<file path="config.mk">
export PLATFORM = asap7
export DESIGN_NAME = seq_calculator
export DESIGN_NICKNAME = d
export VERILOG_FILES = /design/src/rtl/seq_calculator.sv
export SDC_FILE = /design/constraint.sdc
export NUM_CORES = 1
export LEC_CHECK = 0
export BUFFER_PORTS_ARGS = -buffer_cell BUFx4_ASAP7_75t_R
export CELL_PAD_IN_SITES_DETAIL_PLACEMENT = 1
export CELL_PAD_IN_SITES_GLOBAL_PLACEMENT = 2
export CORE_MARGIN = 0.75
export CORE_UTILIZATION = 41
export CORNER = TC
export CTS_CLUSTER_SIZE = 24
export DETAILED_ROUTE_END_ITERATION = 10
export PLACE_DENSITY_LB_ADDON = 0.1
export RECOVER_POWER = 100
export SYNTH_ARGS = -nofsm -noshare
export SYNTH_HDL_FRONTEND = slang
export SYNTH_SLANG_ARGS = --single-unit
export TNS_END_PERCENT = 50
</file>
<file path="constraint.sdc">
# times in ps, capacitances in fF
create_clock -name clk -period 487 [get_ports clk]
set_input_delay 97.4 -clock clk [delete_from_list [all_inputs] [get_ports clk]]
set_output_delay 97.4 -clock clk [all_outputs]
set_load 0.5 [all_outputs]
</file>
<file path="src/rtl/seq_calculator.sv">
// seq_calculator: start/done sequential ALU with shift-add multiply and optional restoring divide (SEQ_CALC_DIV_EN).
// Single-cycle ops finish one edge after acceptance; MUL/DIV iterate WIDTH edges.
module seq_calculator #(
  parameter int WIDTH = 8
) (
  input  logic             clk,
  input  logic             rst_n,
  input  logic             ena,
  input  logic [WIDTH-1:0] a_in,
  input  logic [WIDTH-1:0] b_in,
  input  logic [2:0]       op,
  input  logic             start,
  output logic             busy,
  output logic             done,
  output logic [WIDTH-1:0] result_lo,
  output logic [WIDTH-1:0] result_hi,
  output logic             err,
  output logic             zero
);
  localparam int CW = $clog2(WIDTH);
  localparam logic [CW-1:0] LAST = CW'(WIDTH - 1);
  localparam logic [2:0] OP_ADD = 3'd0, OP_SUB = 3'd1, OP_AND = 3'd2, OP_OR = 3'd3,
                         OP_XOR = 3'd4, OP_MUL = 3'd5, OP_DIV = 3'd6, OP_RES = 3'd7;
  typedef enum logic [1:0] {IDLE, CALC, DONE} state_t;
  state_t           state;
  logic [WIDTH-1:0] a_r, b_r, ph, pl;
  logic [2:0]       op_r;
  logic [CW-1:0]    cnt;
  logic [WIDTH:0]   add_s, sub_s, mul_sum;
  logic [WIDTH-1:0] mul_hi, mul_lo, div_hi, div_lo, lo_n, hi_n;
  logic             is_mul, is_div, iter, last, err_n;
  // ph/pl are shared: MUL keeps {partial product, multiplier}, DIV keeps {remainder, dividend/quotient}
  `ifdef SEQ_CALC_DIV_EN
  localparam bit DIV_EN = 1'b1;
  logic [WIDTH:0] div_sh, div_df;
  logic           div_ok;
  always_comb begin
    div_sh = {ph, pl[WIDTH-1]};
    div_df = div_sh - {1'b0, b_r};
    div_ok = !div_df[WIDTH];
    div_hi = div_ok ? div_df[WIDTH-1:0] : div_sh[WIDTH-1:0];
    div_lo = {pl[WIDTH-2:0], div_ok};
  end
  `else
  localparam bit DIV_EN = 1'b0;
  assign div_hi = '0;
  assign div_lo = '0;
  `endif
  always_comb begin
    add_s   = {1'b0, a_r} + {1'b0, b_r};
    sub_s   = {1'b0, a_r} - {1'b0, b_r};
    mul_sum = {1'b0, ph} + (pl[0] ? {1'b0, a_r} : '0);
    mul_hi  = mul_sum[WIDTH:1];
    mul_lo  = {mul_sum[0], pl[WIDTH-1:1]};
    is_mul  = op_r == OP_MUL;
    is_div  = DIV_EN && op_r == OP_DIV;
    iter    = is_mul || (is_div && b_r != '0);
    last    = !iter || cnt == LAST;
    lo_n    = op_r == OP_ADD ? add_s[WIDTH-1:0] :
              op_r == OP_SUB ? sub_s[WIDTH-1:0] :
              op_r == OP_AND ? a_r & b_r :
              op_r == OP_OR  ? a_r | b_r :
              op_r == OP_XOR ? a_r ^ b_r :
              is_mul         ? mul_lo :
              is_div         ? (b_r == '0 ? '1 : div_lo) : '0;
    hi_n    = op_r == OP_ADD ? {{(WIDTH-1){1'b0}}, add_s[WIDTH]} :
              op_r == OP_SUB ? {{(WIDTH-1){1'b0}}, sub_s[WIDTH]} :
              is_mul         ? mul_hi :
              is_div         ? (b_r == '0 ? a_r : div_hi) : '0;
    err_n   = op_r == OP_RES || (op_r == OP_DIV && !(is_div && b_r != '0));
  end
  always_ff @(posedge clk or negedge rst_n) begin
    if (!rst_n) begin
      state     <= IDLE;
      busy      <= 1'b0;
      done      <= 1'b0;
      result_lo <= '0;
      result_hi <= '0;
      err       <= 1'b0;
      zero      <= 1'b0;
      a_r       <= '0;
      b_r       <= '0;
      op_r      <= '0;
      ph        <= '0;
      pl        <= '0;
      cnt       <= '0;
    end else if (ena) begin
      case (state)
        IDLE, DONE: begin
          done  <= 1'b0;
          state <= IDLE;
          if (start) begin
            state <= CALC;
            busy  <= 1'b1;
            a_r   <= a_in;
            b_r   <= b_in;
            op_r  <= op;
            cnt   <= '0;
            ph    <= '0;
            pl    <= op == OP_MUL ? b_in : a_in;
          end
        end
        CALC: begin
          ph  <= is_mul ? mul_hi : div_hi;
          pl  <= is_mul ? mul_lo : div_lo;
          cnt <= cnt + 1'b1;
          if (last) begin
            state     <= DONE;
            busy      <= 1'b0;
            done      <= 1'b1;
            result_lo <= lo_n;
            result_hi <= hi_n;
            err       <= err_n;
            zero      <= lo_n == '0;
          end
        end
        default: state <= IDLE;
      endcase
    end
  end
endmodule

</file>
Word level (Yosys, flattened, before mapping)
Index checks and enable logic that the tools add are counted.
Widths: inputs -> output; s select.
{"block": "totals", "register_bits": 60, "input_bits": 23, "wordCells": 72}
{"block": "classes", "n_addsub": 4, "n_eq_ne": 13, "mux": 25, "n_bitwise": 3, "n_reduce_logical": 14}
{"cell": "$mux 8", "count": 13}
{"cell": "$pmux 8 s2", "count": 2}
{"cell": "$add 8x8->9", "count": 2}
{"cell": "$eq 3x3->1 const B", "count": 6}
{"cell": "$reduce_and 3->1", "count": 4}
{"cell": "$sub 8x8->9", "count": 1}
{"cell": "$and 8x8->8", "count": 1}
{"cell": "$logic_not 8->1", "count": 1}
{"cell": "$or 8x8->8", "count": 1}
{"cell": "$xor 8x8->8", "count": 1}
{"cell": "$eq 3x2->1 const B", "count": 2}
{"cell": "$pmux 3 s2", "count": 1}
{"cell": "$mux 1", "count": 4}
{"cell": "$ne 2x2->1 const B", "count": 2}
{"cell": "$pmux 1 s2", "count": 2}
{"cell": "$pmux 2 s2", "count": 1}
{"cell": "$reduce_and 4->1", "count": 1}
{"cell": "$add 3x1->3 const B", "count": 1}
{"cell": "$eq 3x1->1 const B", "count": 1}
{"cell": "$logic_not 3->1", "count": 1}
{"cell": "$mux 3", "count": 1}
{"cell": "$eq 2x1->1 const B", "count": 1}
{"cell": "$eq 2x2->1 const B", "count": 1}
{"cell": "$logic_not 2->1", "count": 1}
{"cell": "other kinds (6)", "count": 7}

Longest topological paths before layout
{"block": "logic_depth", "ltp_word": 9, "ltp_mapped": 14, "mapped_depth_nobuf": 13}

Worst setup path before layout
Ideal clock, no wire load.
{"block": "synth_timing", "kind": "register to register", "start": "reg a_r[1]", "end": "reg zero", "t_arrival_ps": 431.9, "required_time_ps": 468.0, "slack_ps": 36.1, "stages_incl_launch_ff": 14, "period_less_slack_ps": 450.9, "path_cell_list": "DFFASRHQNx1 -> BUFx3 -> INVx1 -> FAx1 -> MAJx2 -> MAJx2 -> FAx1 -> AND2x2 -> AO21x1 -> AO32x1 -> NOR2x1 -> OA211x2 -> AND5x1 -> AO31x2"}
{"block": "synth_between", "elab_chain_cells": 7, "elab_cells_between_ends": 11, "cone_classes": "add/sub: 2; mux: 5; bitwise: 3; reduce/logical: 1"}
{"item": "from (decl)", "line": "26", "rtl": "logic [WIDTH-1:0] a_r, b_r, ph, pl;"}
{"item": "from (signal assigned)", "line": "95", "rtl": "a_r <= a_in;"}
{"item": "parallel branches: the longest is 5 deep, another holds $sub 8x8->9"}
{"item": "$mux 8 (*)", "line": "59", "rtl": "lo_n = op_r == OP_ADD ? add_s[WIDTH-1:0] :"}
{"item": "$logic_not 8->1 (*)", "line": "114", "rtl": "zero <= lo_n == '0;"}
{"item": "to (signal assigned)", "line": "80", "rtl": "zero <= 1'b0;"}
{"item": "to (signal assigned)", "line": "114"}
{"item": "to (decl)", "line": "18", "rtl": "output logic zero"}
Every way passes the cells marked *.
A chain may end at the register's enable or synchronous reset.

Final worst setup path
{"block": "layout_timing", "start": "reg b_r[0]", "end": "reg zero"}
{"block": "layout_between", "elab_chain_cells": 7, "elab_cells_between_ends": 11, "cone_classes": "add/sub: 2; mux: 5; bitwise: 3; reduce/logical: 1"}
{"item": "from (decl)", "line": "26"}
{"item": "from (signal assigned)", "line": "96", "rtl": "b_r <= b_in;"}
{"item": "parallel branches: the longest is 5 deep, another holds $sub 8x8->9"}
{"item": "$mux 8 (*)", "line": "59"}
{"item": "$logic_not 8->1 (*)", "line": "114"}
Marks and branches as above.

==> out/results.tsv <==
stage	metric	value	unit
global_routing	grt_pass1_vias	4566	
clock_network	cts_setup_buffers	0	
synthesis	synth_comb_area_leader	compound AO/OA/AOI/OAI gates	
cells_and_area	fin_util	0.4803	
drt	drt-pass1-iter-count	4	
floorplan	fp.dieH	14.18	µm
drt	vias	4828	
synthesis	synth.cell_area	65.87	µm²
power	power.density	8851	mW/mm²
clock_network	cts-root-buf	BUFx4	
timing	finalHoldViolCount	0	
job	maxCapViolCount	0	
synthesis	synth_cell_types	47	
clock_network	clk_latency	64	ps
clock_network	cts_sinks	60	
floorplan	die_area	200.9	µm²
min_path	holdCritPathClass	in2reg	
synthesis	syn_avg_cell_area	0.1358	µm²
drt	wl_per_cell	2.291	µm
drt	ant_nets	0	
outcome	outcome	completed	
synthesis	synthTopCellsByArea	DFFASRHQNx1 35%, AND2x2 6.2%, AO21x1 6.0%	
global_routing	grt_usage	0.09885	
clock_network	ctsResizeCount	0	
synthesis	yosys_warnings	1	
critical_path	r2r_slack	33	ps
synthesis	synth-seq-cells	60	
drt	drtIter0Drc	141	
synthesis	yosys.area_share.xor_xnor	0.06375	
synthesis	synth_fa_ha_area_frac	0.03652	
floorplan	coreArea	156.9	µm²
placement	numPortBuffers	42	
global_routing	grt_max_degree	61	
global_routing	grt_first_pass_wirelength	2419	µm
synthesis	yosysSeqAreaShare	0.3453	
drt	routed_via_density	7.163	
timing	fin_crit_sh	0.9314	
global_routing	overflow	0	
placement	gp_congestion	0.5755	
critical_path	cp-start-kind	flip-flop	
critical_path	worst_setup_path_end_kind	flip-flop	
floorplan	ios	43	
critical_path	critPathRequiredTime	534	ps
clock_network	holdBufCountCts	0	
synthesis	synth_compound_area_frac	0.2795	
clock_network	cts-buffers-inserted	9	
critical_path	path_class	reg2reg	
cells_and_area	final_cell_mix	60 x DFFASRHQNx1, 60 x TIEHIx1, 52 x INVx1	
timing	period_needed	453.6	ps
critical_path	critPathMaxFanout	3	
timing	slew_violations	0	
clock_network	cts_tree	built	
timing	fmax	2.205	GHz
drt	drc	0	
timing	finClkSkew	4.342	ps
timing	rsz0062_at_grt	no	
power	irDropWorstVdd	1.814	mV
floorplan	rows	46	
power	power	0.6672	mW
floorplan	initial_core_util	0.4197	
cells_and_area	fin_nets	604	
cells_and_area	area_growth	14.43	%
synthesis	synth_ff_type	DFFASRHQNx1	
synthesis	synth_top_area_frac	0.3453	
placement	post-dp-hpwl	1185	µm
clock_network	cts_buffer_depth	2	
power	leakagePower	55.06	nW
floorplan	dieWidth	14.18	µm
synthesis	synth-simple-area-share	0.1921	
timing	worst_pin_slew	285.8	ps
timing	setup_slack	33.41	ps
timing	relSlewSlack	0.1068	
clock_network	htreeDepth	3	
synthesis	synthCells	485	
synthesis	yosysTopAreaCell	DFFASRHQNx1	
cells_and_area	drive_gt1_frac	0.3832	
synthesis	async_flop_share	1.000	
critical_path	worstPathArrival	500	ps
timing	finalSetupViolCount	0	
placement	place_ws	37.87	ps
timing	timing.hold.ws	52.25	ps
clock_network	clk_pin_slew	21	ps
timing	fin_setup_tns	0	ps
cells_and_area	diodes	0	
drt	wirelength	1544	µm
## logic make-up (layout without fill, tap and decap cells)
| kind of cell | count (synthesis) | after routing |
|---|---|---|
| AO/OA/AOI/OAI | 156 | 156 |
| AND/OR/NAND/NOR | 140 | 140 |
| buffers and inverters | 86 | 124 |
| flip-flops | 60 | 60 |
| XOR/XNOR | 26 | 26 |
| adder cells (fa/ha/maj) | 16 | 16 |
| other | 1 | 60 |
## flip-flops by register name, indices dropped and copies added, names as in the netlist
| register | flops |
|---|---|
| pl | 8 |
| ph | 8 |
| cnt | 3 |
| a_r | 8 |
| state | 2 |
| done | 1 |
| zero | 1 |
| busy | 1 |
| err | 1 |
| result_lo | 8 |
| b_r | 8 |
| op_r | 3 |
| result_hi | 8 |
## per-layer routing
layer,global-route usage,up-vias,routed length [µm]
M7,0,-,0
M6,0,0,0
M5,0.02875,0,35
M4,0.01841,37,101
M3,0.1917,222,739
M2,0.2438,2777,667
M1,-,1792,-
## critical path, stage by stage (launching register included)
cell	delay (ps)
DFFASRHQNx1	67
OR2x2	31
INVx1	13
FAx1	25
MAJx2	39
MAJx2	31
FAx1	45
AND2x2	27
AO21x1	21
AO32x1	34
NOR2x1	10
OA211x2	31
AND5x1	39
AO31x2	23
## power by group
part / internal [mW] / switching, mW / total, mW
clock network: 0.0706 / 0.0567 / 0.127
registers: 0.166 / 0.0396 / 0.205
logic: 0.177 / 0.158 / 0.335
total: 0.413 / 0.254 / 0.667
## area by class of cell
type,count,area [µm²]
Tap cell,92,2.683
Sequential cell,60,22.74
Multi-Input combinational cell,338,37.67
Fill cell,1065,81.56
Clock buffer,14,1.823
Inverter,54,2.391
Timing Repair Buffer,54,5.278
Clock inverter,2,0.1604
Tie cell,60,2.624
## cell usage after synthesis (4+ instances only)
cell type / count
AND2x2: 47
AND3x1: 10
AO21x1: 45
AO32x1: 5
AOI21x1: 14
BUFx2: 18
BUFx3: 8
DFFASRHQNx1: 60
FAx1: 4
INVx1: 49
INVx2: 4
MAJx2: 11
NAND2x1: 15
NOR2x1: 12
OA211x2: 18
OA21x2: 19
OA22x2: 5
OA31x2: 4
OAI21x1: 18
OAI22x1: 10
OR2x2: 15
OR3x1: 27
OR4x1: 5
XNOR2x2: 20
XOR2x2: 4
## stage by stage
stage	cells	cell area (µm²)
after floorplan	544	68.45
after global placement	658	73.59
after detailed placement	658	73.59
after CTS	674	75.57
after global routing	674	75.38
final	674	75.38
## worst paths after layout
check                                    startpoint                        to  cells after the start
max in group asynchronous                     rst_n  result_lo[4]$_DFFE_PN0P_                      1
min reg2reg                result_hi[6]$_DFFE_PN0P_  result_hi[6]$_DFFE_PN0P_                      1
min                                             ena      state[1]$_DFFE_PN0P_                      2
max reg2reg                      b_r[0]$_DFFE_PN0P_          zero$_DFFE_PN0P_                     13
max                              b_r[0]$_DFFE_PN0P_          zero$_DFFE_PN0P_                     13
min in group asynchronous                     rst_n          busy$_DFFE_PN0P_                      1
(Power assumes the default switching activity.)
